## config.mk

```make
export PLATFORM = asap7
export DESIGN_NAME = imply_commit
export DESIGN_NICKNAME = d
export VERILOG_FILES = /design/src/rtl/imply_commit_pkg.sv /design/src/rtl/pin_priority_enc.sv /design/src/rtl/imply_commit.sv
export SDC_FILE = /design/constraint.sdc
export NUM_CORES = 1
export LEC_CHECK = 0
export BUFFER_PORTS_ARGS = -buffer_cell BUFx4_ASAP7_75t_R
export CORE_MARGIN = 1.2
export CORE_UTILIZATION = 57
export CORNER = WC
export DETAILED_ROUTE_END_ITERATION = 7
export PLACE_DENSITY = 0.83
export SETUP_SLACK_MARGIN = 15.0
export SKIP_CTS_REPAIR_TIMING = 1
export SYNTH_ARGS = -nofsm -noshare
export SYNTH_HDL_FRONTEND = slang
export SYNTH_HIERARCHICAL = 1
export SYNTH_MINIMUM_KEEP_SIZE = 0
export SYNTH_SLANG_ARGS = --single-unit
```

## constraint.sdc

```tcl
# times in ps, capacitances in fF
create_clock -name ap_clk -period 720 [get_ports ap_clk]
set_clock_uncertainty 15 [all_clocks]
set_input_delay 0 -clock ap_clk [delete_from_list [all_inputs] [get_ports ap_clk]]
set_output_delay 0 -clock ap_clk [all_outputs]
set_load 0.5 [all_outputs]
```

## src/rtl/imply_commit_pkg.sv

```systemverilog
// imply_commit shared types: pin encoding, null variable, FSM states.
// Pin helpers are shared with the propagation side.
package imply_commit_pkg;

  localparam logic [1:0] ZERO    = 2'b00;
  localparam logic [1:0] ONE     = 2'b10;
  localparam logic [1:0] UNKNOWN = 2'b11;

  localparam int NULL_VAR = 0;

  typedef enum logic [1:0] {
    S_IDLE,
    S_CONFLICT,
    S_EMIT,
    S_DONE
  } state_e;

  // 2'b01 falls out as not-known, i.e. treated like UNKNOWN
  function automatic logic pin_known(input logic [1:0] c);
    return (c == ZERO) || (c == ONE);
  endfunction

endpackage

```

## src/rtl/pin_priority_enc.sv

```systemverilog
// Lowest-set-bit encoder over a pin vector.
// Index 0 wins; any reports a non-empty request.
module pin_priority_enc #(
  parameter int N = 13,
  localparam int IW = (N > 1) ? $clog2(N) : 1
) (
  input  logic [N-1:0]  req,
  output logic [IW-1:0] idx,
  output logic          any
);

  // scan downwards so the lowest set bit is the last write
  always_comb begin
    idx = '0;
    for (int i = N - 1; i >= 0; i--) begin
      if (req[i]) idx = IW'(i);
    end
  end

  assign any = |req;

endmodule

```

## src/rtl/imply_commit.sv

```systemverilog
// LUT implication commit: conflict check, then serialise new
// assignments one per cycle onto the trail writer stream.
module imply_commit
  import imply_commit_pkg::*;
#(
  parameter int LUT_SIZE = 12,
  parameter int VAR_W    = 16,
  parameter int LUT_ID_W = 16,
  localparam int NP = LUT_SIZE + 1,
  localparam int CW = $clog2(LUT_SIZE + 2),
  localparam int IW = (NP > 1) ? $clog2(NP) : 1
) (
  input  logic                  ap_clk,
  input  logic                  ap_rst,
  input  logic                  flush,
  input  logic                  in_valid,
  output logic                  in_ready,
  input  logic [LUT_ID_W-1:0]   in_lut_id,
  input  logic [2*LUT_SIZE+1:0] in_pins,
  input  logic [2*LUT_SIZE+1:0] in_implied,
  input  logic [NP*VAR_W-1:0]   in_vars,
  output logic                  imp_valid,
  input  logic                  imp_ready,
  output logic [VAR_W-1:0]      imp_var,
  output logic                  imp_value,
  output logic [LUT_ID_W-1:0]   imp_reason,
  output logic                  conflict_valid,
  input  logic                  conflict_ready,
  output logic [LUT_ID_W-1:0]   conflict_lut,
  output logic                  done,
  output logic [CW-1:0]         done_count,
  output logic                  busy
);

  state_e state;

  logic [LUT_ID_W-1:0]         lut_q;
  logic [NP-1:0][VAR_W-1:0]    vars_q;
  logic [NP-1:0]               val_q;
  logic [NP-1:0]               pend_q;
  logic [CW-1:0]               cnt_q;

  logic [NP-1:0] new_c;
  logic [NP-1:0] clash_c;
  logic [NP-1:0] val_c;
  logic [1:0]    p;
  logic [1:0]    m;
  logic          used;

  logic [IW-1:0] sel;
  logic          any;
  logic [NP-1:0] pend_nxt;
  logic          accept;

  // classify every pin of the offered LUT
  always_comb begin
    new_c   = '0;
    clash_c = '0;
    val_c   = '0;
    p       = '0;
    m       = '0;
    used    = 1'b0;
    for (int i = 0; i < NP; i++) begin
      p    = in_pins[2*i +: 2];
      m    = in_implied[2*i +: 2];
      used = in_vars[i*VAR_W +: VAR_W] != VAR_W'(NULL_VAR);
      new_c[i]   = used && !pin_known(p) && pin_known(m);
      clash_c[i] = used && pin_known(p) && pin_known(m) && (p != m);
      val_c[i]   = (m == ONE);
    end
  end

  pin_priority_enc #(.N(NP)) u_enc (
    .req (pend_q),
    .idx (sel),
    .any (any)
  );

  assign pend_nxt = pend_q & ~(NP'(1) << sel);
  assign in_ready = (state == S_IDLE) && !ap_rst && !flush;
  assign accept   = in_valid && in_ready;

  // job FSM; reset beats flush, flush beats everything else
  always_ff @(posedge ap_clk) begin
    if (ap_rst) begin
      state  <= S_IDLE;
      pend_q <= '0;
      cnt_q  <= '0;
      lut_q  <= '0;
      vars_q <= '0;
      val_q  <= '0;
    end else if (flush) begin
      state  <= S_IDLE;
      pend_q <= '0;
      cnt_q  <= '0;
    end else begin
      unique case (state)
        S_IDLE: begin
          if (accept) begin
            lut_q  <= in_lut_id;
            vars_q <= in_vars;
            val_q  <= val_c;
            pend_q <= new_c;
            cnt_q  <= '0;
            if (|clash_c)    state <= S_CONFLICT;
            else if (|new_c) state <= S_EMIT;
            else             state <= S_DONE;
          end
        end
        S_CONFLICT: begin
          if (conflict_ready) state <= S_DONE;
        end
        S_EMIT: begin
          if (imp_ready) begin
            pend_q <= pend_nxt;
            cnt_q  <= cnt_q + CW'(1);
            if (pend_nxt == '0) state <= S_DONE;
          end
        end
        S_DONE: begin
          state <= S_IDLE;
        end
        default: state <= S_IDLE;
      endcase
    end
  end

  assign busy = (state != S_IDLE);
  assign done = (state == S_DONE);
  assign done_count = done ? cnt_q : '0;

  assign conflict_valid = (state == S_CONFLICT);
  assign conflict_lut   = conflict_valid ? lut_q : '0;

  assign imp_valid  = (state == S_EMIT) && any;
  assign imp_var    = imp_valid ? vars_q[sel] : '0;
  assign imp_value  = imp_valid && val_q[sel];
  assign imp_reason = imp_valid ? lut_q : '0;

endmodule
```

## asap7_excerpts/config.mk

```make
# Some lines of asap7/config.mk
# A value set with ?= is a default, which the design's own settings replace.
export DONT_USE_CELLS          = *x1p*_ASAP7* *xp*_ASAP7*
export DONT_USE_CELLS          += SDF* ICG*
export MIN_ROUTING_LAYER       ?= M2
export MIN_CLK_ROUTING_LAYER   ?= M4
export MAX_ROUTING_LAYER       ?= M7
```

## asap7_excerpts/tech.lef

```lef
# Some lines of asap7/lef/asap7_tech_1x_201209.lef
LAYER M1
  TYPE ROUTING ;
  DIRECTION VERTICAL ;
  PITCH 0.036 ;
  WIDTH 0.018 ;
END M1
LAYER M2
  TYPE ROUTING ;
  DIRECTION HORIZONTAL ;
  WIDTH 0.018 ;
  PITCH 0.045 0.036 ;
END M2
LAYER M3
  TYPE ROUTING ;
  DIRECTION VERTICAL ;
  PITCH 0.036 ;
  WIDTH 0.018 ;
END M3
LAYER M4
  TYPE ROUTING ;
  DIRECTION HORIZONTAL ;
  PITCH 0.048 ;
  WIDTH 0.024 ;
END M4
LAYER M5
  TYPE ROUTING ;
  DIRECTION VERTICAL ;
  PITCH 0.048 ;
  WIDTH 0.024 ;
END M5
LAYER M6
  TYPE ROUTING ;
  DIRECTION HORIZONTAL ;
  PITCH 0.064 ;
  WIDTH 0.032 ;
END M6
LAYER M7
  TYPE ROUTING ;
  DIRECTION VERTICAL ;
  PITCH 0.064 ;
  WIDTH 0.032 ;
  TYPE ROUTING ;
  DIRECTION VERTICAL ;
END M7
# Some lines of asap7/lef/asap7sc7p5t_28_R_1x_220121a.lef
SITE asap7sc7p5t
  CLASS CORE ;
  SIZE 0.054 BY 0.270 ;
END asap7sc7p5t
```

## asap7_excerpts/setRC.tcl

```tcl
# Some lines of asap7/setRC.tcl
# Resistance in kohm and capacitance in fF, per um of wire. Final timing uses extracted values instead.
set_layer_rc -layer M2 -resistance 4.62311E-02 -capacitance 1.84542E-01
set_layer_rc -layer M3 -resistance 3.63251E-02 -capacitance 1.53955E-01
set_layer_rc -layer M4 -resistance 2.03083E-02 -capacitance 1.89434E-01
set_layer_rc -layer M5 -resistance 1.93005E-02 -capacitance 1.71593E-01
set_layer_rc -layer M6 -resistance 1.18619E-02 -capacitance 1.76146E-01
set_layer_rc -layer M7 -resistance 1.25311E-02 -capacitance 1.47030E-01
set_wire_rc -signal -resistance 3.23151E-02 -capacitance 1.73323E-01
set_wire_rc -clock -resistance 5.13971E-02 -capacitance 1.44549E-01
```

## asap7_excerpts/cells.lib

```liberty
/* Parts of the Liberty data used for synthesis and timing (excerpt, values as in the source). It
   holds, for a selection of cell families, the type with the most instances after synthesis of run
   1. Some cells of the worst setup path after synthesis of run 1 are included. Delay tables are
   given for some arcs of that path, cut to the rows and columns near its slews and loads. The other
   tables are samples, cut to their first index points. Units and nominal conditions, the same in
   each file, are given once. Everything else is left out. */
/* asap7/lib/NLDM/asap7sc7p5t_AO_RVT_SS_nldm_211120.lib.gz */
library (asap7sc7p5t_AO_RVT_SS_nldm_211120) {
  delay_model : table_lookup;
  capacitive_load_unit (1,ff);
  leakage_power_unit : "1pW";
  time_unit : "1ps";
  voltage_unit : "1V";
  nom_temperature : 100;
  nom_voltage : 0.63;
  operating_conditions (PVT_0P63V_100C) {
    process : 1;
    temperature : 100;
    voltage : 0.63;
  }
  lu_table_template (delay_template_7x7_x1) {
    variable_1 : input_net_transition;
    variable_2 : total_output_net_capacitance;
  }
  cell (AOI211x1_ASAP7_75t_R) {
    area : 0.17496;
    pin (Y) {
      direction : output;
      function : "(!A1 * !B * !C) + (!A2 * !B * !C)";
      timing () {
        related_pin : "A2";
        timing_sense : negative_unate;
        timing_type : combinational;
        cell_fall (delay_template_7x7_x1) {
          index_1 ("10, 20");
          index_2 ("0.72, 1.44, 2.88");
          values ( \
            "22.1795, 28.7301, 41.5205", \
            "25.3933, 31.9977, 44.7883" \
          );
        }
      }
    }
    pin (A1) {
      direction : input;
      capacitance : 0.760731;
    }
    pin (A2) {
      direction : input;
      capacitance : 0.842862;
    }
    pin (B) {
      direction : input;
      capacitance : 0.820116;
    }
    pin (C) {
      direction : input;
      capacitance : 0.904409;
    }
  }
}
/* asap7/lib/NLDM/asap7sc7p5t_INVBUF_RVT_SS_nldm_220122.lib.gz */
library (asap7sc7p5t_INVBUF_RVT_SS_nldm_211120) {
  lu_table_template (delay_template_7x7_x1) {
    variable_1 : input_net_transition;
    variable_2 : total_output_net_capacitance;
  }
  cell (BUFx2_ASAP7_75t_R) {
    area : 0.0729;
    leakage_power () {
      value : 1885.9;
    }
    pin (Y) {
      direction : output;
      function : "A";
    }
    pin (A) {
      direction : input;
      capacitance : 0.5065;
    }
  }
  cell (BUFx6f_ASAP7_75t_R) {
    area : 0.1458;
    pin (Y) {
      direction : output;
      function : "A";
      timing () {
        related_pin : "A";
        timing_sense : positive_unate;
        timing_type : combinational;
        cell_rise (delay_template_7x7_x1) {
          index_1 ("20, 40");
          index_2 ("2.88, 5.76");
          values ( \
            "26.0903, 29.8465", \
            "32.6793, 36.4116" \
          );
        }
      }
    }
    pin (A) {
      direction : input;
      capacitance : 1.11924;
    }
  }
  cell (INVx1_ASAP7_75t_R) {
    area : 0.04374;
    leakage_power () {
      value : 707.158;
    }
    pin (Y) {
      direction : output;
      function : "!A";
      timing () {
        related_pin : "A";
        timing_sense : negative_unate;
        timing_type : combinational;
        cell_fall (delay_template_7x7_x1) {
          index_1 ("40, 80, 160");
          index_2 ("1.44, 2.88");
          values ( \
            "23.5335, 31.9242", \
            "32.2549, 44.0278", \
            "43.8698, 60.0924" \
          );
        }
      }
    }
    pin (A) {
      direction : input;
      capacitance : 0.578766;
    }
  }
}
/* asap7/lib/NLDM/asap7sc7p5t_OA_RVT_SS_nldm_211120.lib.gz */
library (asap7sc7p5t_OA_RVT_SS_nldm_211120) {
  lu_table_template (delay_template_7x7_x1) {
    variable_1 : input_net_transition;
    variable_2 : total_output_net_capacitance;
  }
  cell (OA211x2_ASAP7_75t_R) {
    area : 0.11664;
    leakage_power () {
      value : 2244.72;
    }
    pin (Y) {
      direction : output;
      function : "(A1 * B * C) + (A2 * B * C)";
    }
    pin (A1) {
      direction : input;
      capacitance : 0.452518;
    }
    pin (A2) {
      direction : input;
      capacitance : 0.481403;
    }
    pin (B) {
      direction : input;
      capacitance : 0.364942;
    }
    pin (C) {
      direction : input;
      capacitance : 0.375156;
    }
  }
  cell (OA21x2_ASAP7_75t_R) {
    area : 0.10206;
    pin (Y) {
      direction : output;
      function : "(A1 * B) + (A2 * B)";
      timing () {
        related_pin : "A2";
        timing_sense : positive_unate;
        timing_type : combinational;
        cell_rise (delay_template_7x7_x1) {
          index_1 ("20, 40");
          index_2 ("1.44, 2.88");
          values ( \
            "34.4244, 40.1702", \
            "40.7443, 46.4653" \
          );
        }
      }
    }
    pin (A1) {
      direction : input;
      capacitance : 0.513005;
    }
    pin (A2) {
      direction : input;
      capacitance : 0.542924;
    }
    pin (B) {
      direction : input;
      capacitance : 0.531608;
    }
  }
}
/* asap7/lib/NLDM/asap7sc7p5t_SEQ_RVT_SS_nldm_220123.lib */
library (asap7sc7p5t_SEQ_RVT_SS_nldm_220123) {
  power_lut_template (passive_power_template_7x1) {
    variable_1 : input_transition_time;
  }
  cell (DFFHQNx1_ASAP7_75t_R) {
    area : 0.2916;
    leakage_power () {
      value : 3148.24;
    }
    pin (QN) {
      direction : output;
      function : "IQN";
    }
    pin (CLK) {
      direction : input;
      capacitance : 0.446638;
      internal_power () {
        when : "(!D * !QN)";
        fall_power (passive_power_template_7x1) {
          index_1 ("5, 10, 20");
          values ( \
            "0.451302, 0.449199, 0.445102" \
          );
        }
      }
    }
    pin (D) {
      direction : input;
      capacitance : 0.524726;
    }
    ff (IQN,IQNN) {
      clocked_on : "CLK";
      next_state : "!D";
    }
  }
}
/* asap7/lib/NLDM/asap7sc7p5t_SIMPLE_RVT_SS_nldm_211120.lib.gz */
library (asap7sc7p5t_SIMPLE_RVT_SS_nldm_211120) {
  lu_table_template (delay_template_7x7_x1) {
    variable_1 : input_net_transition;
    variable_2 : total_output_net_capacitance;
  }
  cell (NAND2x1_ASAP7_75t_R) {
    area : 0.08748;
    leakage_power () {
      value : 1019.9;
    }
    pin (Y) {
      direction : output;
      function : "(!A) + (!B)";
    }
    pin (A) {
      direction : input;
      capacitance : 0.924899;
    }
    pin (B) {
      direction : input;
      capacitance : 0.924444;
    }
  }
  cell (OR3x1_ASAP7_75t_R) {
    area : 0.08748;
    pin (Y) {
      direction : output;
      function : "(A) + (B) + (C)";
      timing () {
        related_pin : "C";
        timing_sense : positive_unate;
        timing_type : combinational;
        cell_rise (delay_template_7x7_x1) {
          index_1 ("20, 40");
          index_2 ("0.72, 1.44");
          values ( \
            "25.8415, 30.7887", \
            "31.9927, 36.9696" \
          );
        }
      }
    }
    pin (A) {
      direction : input;
      capacitance : 0.549179;
    }
    pin (B) {
      direction : input;
      capacitance : 0.510903;
    }
    pin (C) {
      direction : input;
      capacitance : 0.511424;
    }
  }
}
```

Use of the excerpt's cells after synthesis of run 1

Instances and area:

| cell                          | count | total area (µm²) |
|---|---|---|
| BUFx2                         | 335   | 24.422 |
| OA211x2                       | 320   | 37.325 |
| DFFHQNx1                      | 256   | 74.650 |
| NAND2x1                       | 256   | 22.395 |
| INVx1                         | 155   | 6.780 |
| OA21x2                        | 46    | 4.695 |
| OR3x1                         | 44    | 3.849 |
| BUFx6f                        | 2     | 0.292 |
| AOI211x1                      | 1     | 0.175 |
| types not in the excerpt (24) | 427   | 42.530 |
| total                         | 1842  | 217.111 |

Worst setup path after synthesis of run 1, arc by arc

No wires, ideal clock.

Path kind: reg2reg
Launch clock arrival: 0.0 ps

Arcs:

| cell     | pins    | edge in and out | slew at the input (ps) | load (fF) | cell delay (ps) | output arrival (ps) |
|---|---|---|---|---|---|---|
| DFFHQNx1 | CLK->QN | rise->rise      | 0.0                    | 1.63      | 76.4            | 76.4 |
| INVx1    | A->Y    | rise->fall      | 41.7                   | 2.48      | 30.0            | 106.4 |
| NOR2x1   | A->Y    | fall->rise      | 33.4                   | 0.50      | 19.4            | 125.8 |
| OR3x1    | C->Y    | rise->rise      | 20.3                   | 0.83      | 26.7            | 152.5 |
| AOI211x1 | A2->Y   | rise->fall      | 17.7                   | 0.48      | 22.5            | 175.0 |
| OA211x2  | A2->Y   | fall->fall      | 27.5                   | 0.51      | 50.7            | 225.7 |
| BUFx2    | A->Y    | fall->fall      | 19.7                   | 1.66      | 33.6            | 259.2 |
| BUFx3    | A->Y    | fall->fall      | 16.0                   | 5.50      | 37.2            | 296.4 |
| NOR2x1   | B->Y    | fall->rise      | 25.6                   | 2.60      | 30.5            | 326.9 |
| AND3x1   | C->Y    | rise->rise      | 45.2                   | 1.09      | 45.0            | 371.9 |
| OA21x2   | A2->Y   | rise->rise      | 25.7                   | 0.43      | 32.2            | 404.1 |
| AND5x1   | B->Y    | rise->rise      | 13.2                   | 0.47      | 54.2            | 458.3 |
| AND5x1   | E->Y    | rise->rise      | 22.0                   | 0.53      | 60.9            | 519.2 |
| AO21x1   | A2->Y   | rise->rise      | 22.8                   | 0.38      | 27.5            | 546.7 |
| OA211x2  | C->Y    | rise->rise      | 13.5                   | 1.12      | 40.0            | 586.7 |
| BUFx6f   | A->Y    | rise->rise      | 20.4                   | 0.52      | 23.2            | 609.9 |

Arrival time: 609.9 ps
Required time: 678.2 ps
Slack: 68.3 ps

==> metrics.md, run 1 <==
| Metric | Value |
|---|---|
| Status | complete, but fails checks |
| Failing checks | hold timing, setup timing |
| Area growth, synth to finish | 27.3% |
| Critical-path maximum fanout | 7 |
| Hold WS | -105 ps |
| Commonest non-fill, non-tap cell in the layout | BUFx2 |
| Final RePlAce weighted congestion | between 0.6 and 0.7 |
| DP Wirelength | between 4000 and 5000 µm |
| Worst-Skew Late Latency | about 150 ps |
| DRT Pass-1 Iters | 6 |
| Period utilization | 112% |
| Drt first-iter violations | 573 |
| Syn Nets | 2124 |
| DIE AREA | about 480 µm² |
| CTS tree | done |
| WL per Instance | roughly 2.6 µm |
| Die Wd | between 20 and 25 µm |
| CP bufs+invs | 5 |
| Core ar. | between 300 and 400 µm² |
| Synth Area per Inst | 0.118 µm² |
| CP required | just over 700 ps |
| Vias per inst | about 7.6 |
| Critical path's largest stage delay | a little under 90 ps |
| Most frequent cells in the layout | BUFx2, BUFx4, OA211x2 |
| GRT Total Usage | 13.3% |
| Cell family with most CP delay | compound AO/OA/AOI/OAI gates |
| Synth warnings | 33 |
| Synth cell types | 33 |
| CP max stage cell | DFFHQNx1 |
| Root buf cell | BUFx4 |
| Max Freq | 1.24 GHz |
| Antenna Nets Post-Route | 0 |
| Largest net degree at the start of global routing | around 110 |
| Ratio of cells with drive above 1 in the final layout | between 50% and 60% |
| Row count | between 70 and 80 |
| Placement Cell Area | around 230 µm² |
| DRT Wirelength | 6400 µm |
| Initial Utilization | between 50% and 60% |
| Global route overflow | 0 |
| Cell area after layout | 276 µm² |
| Register bit total from synthesis | 256 |
| Tmin final | around 810 ps |
| Slew @ Worst Pin | roughly 320 ps |
| Worst-path clk slew | 25 ps |
| Core Util, Final | around 74% |
| Crit end category | primary output |
| Post-synth ARST share | 0% |
| Fill count | between 1500 and 2000 |
| Post-synthesis cell count | between 1500 and 2000 |
| Vias | 19100 |
| # DRC | 0 |
| Critical path class | reg -> out |
| Pwr/cell area | roughly 3000 nW/µm² |
| Worst setup SP type | flop |
| I/O pins | 340 |
| Max-cap violations | 0 |
| Final setup fails | 17 |
| Die H | 21.9 µm |
| Max clock buf depth | 3 |
| Peak supply drop | 1410 µV |
| Slew Viols, Final | 0 |
| PnR Total Power | 0.000826 W |
| Leakage | 4070 nW |
| Final Hold Viols | about 260 |
| Port bufs | ~340 |
| WP data arrival | 793 ps |
| Setup TNS | -1400 ps |
| Area of the mapped netlist | 217 µm² |
| H-tree Lvls | 1 |
| Slew headroom | 1.12% |
| # clock sinks | between 200 and 300 |
| Most used flip-flop cell after synthesis | DFFHQNx1 |
| Final WS setup | -88.2 ps |
| Min-Delay Path Class | in -> reg |
| Sequential fraction of the synthesis area | around a third |
| RSZ-0062 raised after global routing | yes |
| Worst path cell trace | INVx2 -> NOR2x1 -> OR3x1 -> AOI211x1 -> OA211x2 -> BUFx12f -> BUFx3 -> BUFx6f -> NAND2x1 -> OA211x2 -> OR3x1 -> NAND2x1 -> OA222x2 -> NOR2x1 -> BUFx4f |
| Vias in the first global route | about 15000 |
| Inserted Clock Buffers | 31 |
| # diodes | 0 |
| Net total in the final layout | 2625 |
| First-pass GRT wire length | ~8200 µm |
==> layout make-up <==
| class | instances | area (µm²) | share of cell area [%] |
|---|---|---|---|
| Inverter | 155 | 6.85 | 2.48 |
| Clock inverter | 1 | 0.0729 | 0.0264 |
| Clock buffer | 54 | 7.80 | 2.82 |
| Timing Repair Buffer | 824 | 73.6 | 26.6 |
| Tap cell | 142 | 4.14 | 1.50 |
| Multi-Input combinational cell | 1075 | 109 | 39.5 |
| Sequential cell | 256 | 74.6 | 27.0 |
==> sequential cells by signal (all words and copies together), names as in the netlist <==
name,cells
pend_q,13
lut_q,16
state,2
val_q,13
vars_q,208
cnt_q,4
==> worst register-to-register path: cells and delay by family, from the launching register on <==
family | cells | stage delay (ps)
AO/OA/AOI/OAI | 4 | 117
flip-flops | 1 | 91
AND/OR/NAND/NOR | 5 | 291
buffers and inverters | 3 | 133
==> power breakdown <==
group	switching, W	internal (W)
sequential	0.0000121	0.000355
clock	0.000119	0.000156
combinational	0.0000711	0.000108
total	0.000202	0.000620
==> per-layer routing <==
metal / wire, µm / vias to the layer above / share of wire [%] / track usage (%)
M5: 410 / 4 / 6.4 / 5.46
M6: 0 / 2 / 0 / 0
M2: 2070 / 9911 / 32 / 30.5
M3: 3110 / 1704 / 49 / 25.3
M4: 803 / 356 / 13 / 3.94
M1: - / 7120 / - / -
M7: 6 / - / 0.094 / 0
==> cells in the mapped netlist, types with 13 or more instances <==
library cell | instances | area share (%)
OR5x1 | 24 | 1.3
BUFx2 | 335 | 11
OA21x2 | 46 | 2.2
OA211x2 | 320 | 17
INVx1 | 155 | 3.1
NAND2x1 | 256 | 10
OR2x2 | 83 | 3.3
NOR2x1 | 88 | 3.5
AND3x1 | 21 | 0.85
DFFHQNx1 | 256 | 34
BUFx3 | 19 | 0.77
OR3x1 | 44 | 1.8
XNOR2x2 | 13 | 0.96
AND2x2 | 34 | 1.4
OR4x1 | 39 | 1.8
OA222x2 | 17 | 1.4
AO21x1 | 54 | 2.2
==> stage by stage <==
step / setup slack (ps) / instances
after detailed placement: 38.7 / 2006
after global routing: -116 / 2507
after floorplan: 68.3 / 1842
after global placement: 42.0 / 2006
final: -88.2 / 2507
after CTS: -126 / 2061
==> final timing paths <==
path / startpoint / to / slack [ps] / cells past startpoint
worst min-delay path: flush / cnt_q[2] / -105 / 3
worst max-delay path: pend_q[11] / imp_var[8] / -88 / 15
worst max register to register: pend_q[8] / state[0] / 57 / 12
worst min register to register: pend_q[12] / pend_q[12] / 92 / 2
==> kinds of logic after synthesis <==
logic type             share of synthesized area, %
AO/OA/AOI/OAI                                  24.3
XOR/XNOR                                      0.960
buffers and inverters                          15.3
flip-flops                                     34.4
AND/OR/NAND/NOR                                25.1
Note: power is estimated with default switching activity, not from simulation.
==> run 2, diff against run 1 <==
--- a/config.mk
+++ b/config.mk
@@ -11,7 +11,9 @@
 export CORNER = WC
 export DETAILED_ROUTE_END_ITERATION = 7
+export GPL_ROUTABILITY_DRIVEN = 0
 export PLACE_DENSITY = 0.83
 export SETUP_SLACK_MARGIN = 15.0
 export SKIP_CTS_REPAIR_TIMING = 1
+export SLEW_MARGIN = 20
 export SYNTH_ARGS = -nofsm -noshare
 export SYNTH_HDL_FRONTEND = slang
==> constraint.sdc (replaced) <==
# times in ps, capacitances in fF
create_clock -name ap_clk -period 720 [get_ports ap_clk]
set_clock_uncertainty 15 [all_clocks]
set_input_delay 36 -clock ap_clk [delete_from_list [all_inputs] [get_ports ap_clk]]
set_output_delay 36 -clock ap_clk [all_outputs]
set_load 0.5 [all_outputs]
==> run 2 against run 1 <==
Compared with the run above: the flow still finishes with violations (hold timing, setup timing); global-route usage rose by 0.12 points; total power down 3.1%; combinational power about the same; die area unchanged; wire length is 0.70% lower; hold slack improved by 32 ps; setup slack lost 48 ps; critical endpoint is now imp_var[12].
==> metrics.md, run 2 (same netlist as run 1, synthesis figures left out) <==
| Metric | Value |
|---|---|
| Peak supply drop | 1420 µV (+1.3%) |
| Global route overflow | 0 (unchanged) |
| RSZ-0062 raised after global routing | yes |
| Largest net degree at the start of global routing | 107 (unchanged) |
| Period utilization | 119% (+6.7 points) |
| DRT Wirelength | 6350 µm (-0.70%) |
| Pwr/cell area | 2920 nW/µm² (-2.4%) |
| WL per Instance | 2.56 µm (+0.30%) |
| Crit end category | primary output |
| DIE AREA | 480 µm² (unchanged) |
| Slew Viols, Final | 0 (unchanged) |
| Vias | 18600 (-2.5%) |
| Vias in the first global route | 15000 (+1.3%) |
| Final setup fails | 17 (unchanged) |
| Inserted Clock Buffers | 31 (unchanged) |
| Clock share of power | 31.3% (-2.1 points) |
| CTS tree | done |
| Biggest register | vars_q |
| Root buf cell | BUFx4 |
| CP required | 669 ps (-36 ps) |
| Worst-Skew Late Latency | 155 ps (+3 ps) |
| GRT Total Usage | 13.4% (+0.12 points) |
| Critical path class | reg -> out |
| Seq pwr share | 46.0% (+1.4 points) |
| Min-Delay Path Class | in -> reg |
| Max Freq | 1.17 GHz (-5.6%) |
| DRT Pass-1 Iters | 4 (-2) |
| Die H | 21.9 µm (unchanged) |
| Vias per inst | 7.50 (-1.6%) |
| Initial Utilization | 58.3% (unchanged) |
| Final WS setup | -136 ps (-48.2 ps) |
| Max clock buf depth | 3 (unchanged) |
| Critical-path maximum fanout | 17 (+10) |
| Biggest regs | vars_q (208), lut_q (16) |
| Placement Cell Area | 233 µm² (-0.16%) |
| Drt first-iter violations | 591 (+3.1%) |
| Setup TNS | -2075 ps (-674 ps) |
| WP data arrival | 805 ps (+12 ps) |
| Net switching power | 0.000200 W (-1.2%) |
| Worst-path clk slew | 24 ps (about the same) |
| Internal Power | 0.000596 W (-3.7%) |
| Ratio of cells with drive above 1 in the final layout | 59.2% (-0.093 points) |
| First-pass GRT wire length | 8230 µm (+0.76%) |
| Combinational Power Share | 22.7% (+0.6 points) |
| Worst setup SP type | flop |
| Net total in the final layout | 2604 (-0.80%) |
| Final Hold Viols | 118 (-54%) |
| Port bufs | 339 (unchanged) |
| Leakage | 4030 nW (-1.0%) |
| Most frequent cells in the layout | BUFx2, BUFx4, OA211x2 |
| H-tree Lvls | 1 (unchanged) |
| # DRC | 0 (unchanged) |
| Sw frac | 25.0% (+0.48 points) |
| Failing checks | hold timing, setup timing |
| Commonest non-fill, non-tap cell in the layout | BUFx2 |
| Status | complete, but fails checks |
| Slew @ Worst Pin | 248 ps (-68.6 ps) |
| Core Util, Final | 73.7% (-0.50 points) |
| # clock sinks | 256 (unchanged) |
| Hold WS | -72.2 ps (+32.3 ps) |
| Die Wd | 21.9 µm (unchanged) |
| Cell area after layout | 275 µm² (-0.68%) |
| I/O pins | 340 (unchanged) |
| Slew headroom | 22.5% (+21 points) |
| Area growth, synth to finish | 26.4% |
| Antenna Nets Post-Route | 0 (unchanged) |
| # diodes | 0 (unchanged) |
| DP Wirelength | 4320 µm (-0.11%) |
| Tmin final | 856 ps (+48.2 ps) |
| Core ar. | 373 µm² (unchanged) |
| Max reg flops | 208 (unchanged) |
| Row count | 71 (unchanged) |
| Max-cap violations | 0 (unchanged) |
run 2: cell count changes in the layout (fill, tap and decap cells not counted), sizes merged:
cell / change
BUF: -24
OA211: -1
run 2: path summary, 6_finish.rpt:
path	start	end	slack, ps	depth (start not counted)
min reg2reg	pend_q[1]	pend_q[1]	93	2
max	pend_q[10]	imp_var[12]	-136	14
max reg2reg	pend_q[11]	state[0]	25	13
min	flush	cnt_q[0]	-72	3
run 2: through the flow:
| stage | power [W] | cells | worst slack, ps |
|---|---|---|---|
| 6_report | 0.000800 | 2482 | -136 |
| 5_1_grt | 0.000818 | 2482 | -150 |
| 4_1_cts | 0.000761 | 2053 | -154 |
| 3_5_place_dp | 0.000521 | 2002 | 20.7 |
| 3_3_place_gp | 0.000520 | 2002 | 26.4 |
| 2_1_floorplan | 0.000487 | 1842 | 63.0 |
run 2: per-layer routing:
| layer | wire [µm] | vias up | global-route usage, % |
|---|---|---|---|
| M1 | - | 7071 | - |
| M2 | 2040 | 9635 | 29.8 |
| M3 | 3100 | 1567 | 26.1 |
| M4 | 793 | 339 | 4.09 |
| M5 | 423 | 0 | 5.67 |
| M6 | 0 | 0 | 0 |
| M7 | 0 | - | 0 |
run 2: layout make-up:
type | instances | area [µm²]
fillers | 1677 | 98.2
clock buffers | 50 | 6.81
well taps | 142 | 4.14
repair buffers | 804 | 72.4
clock inverters | 1 | 0.0729
inverters | 155 | 6.87
flip-flops and latches | 256 | 74.6
multi-input cells | 1074 | 110
run 2: power groups by stage:
stage          clock network [W]  registers, W  logic, W
2_1_floorplan                  0      0.000376  0.000110
3_3_place_gp                   0      0.000379  0.000142
3_5_place_dp                   0      0.000379  0.000143
4_1_cts                 0.000250      0.000368  0.000144
5_1_grt                 0.000262      0.000369  0.000188
6_report                0.000250      0.000368  0.000182
run 2: worst max-delay path, cell delays in order, from the launching register on:
cell      delay [ps]
DFFHQNx1          95
INVx2             25
NOR2x1            20
OR3x1             50
AOI211x1          27
OA211x2           66
BUFx6f            44
BUFx12f           36
NAND2x1           15
OA211x2           53
OR3x1             54
NAND2x1           23
OA222x2           54
NOR2x1            21
BUFx4             54
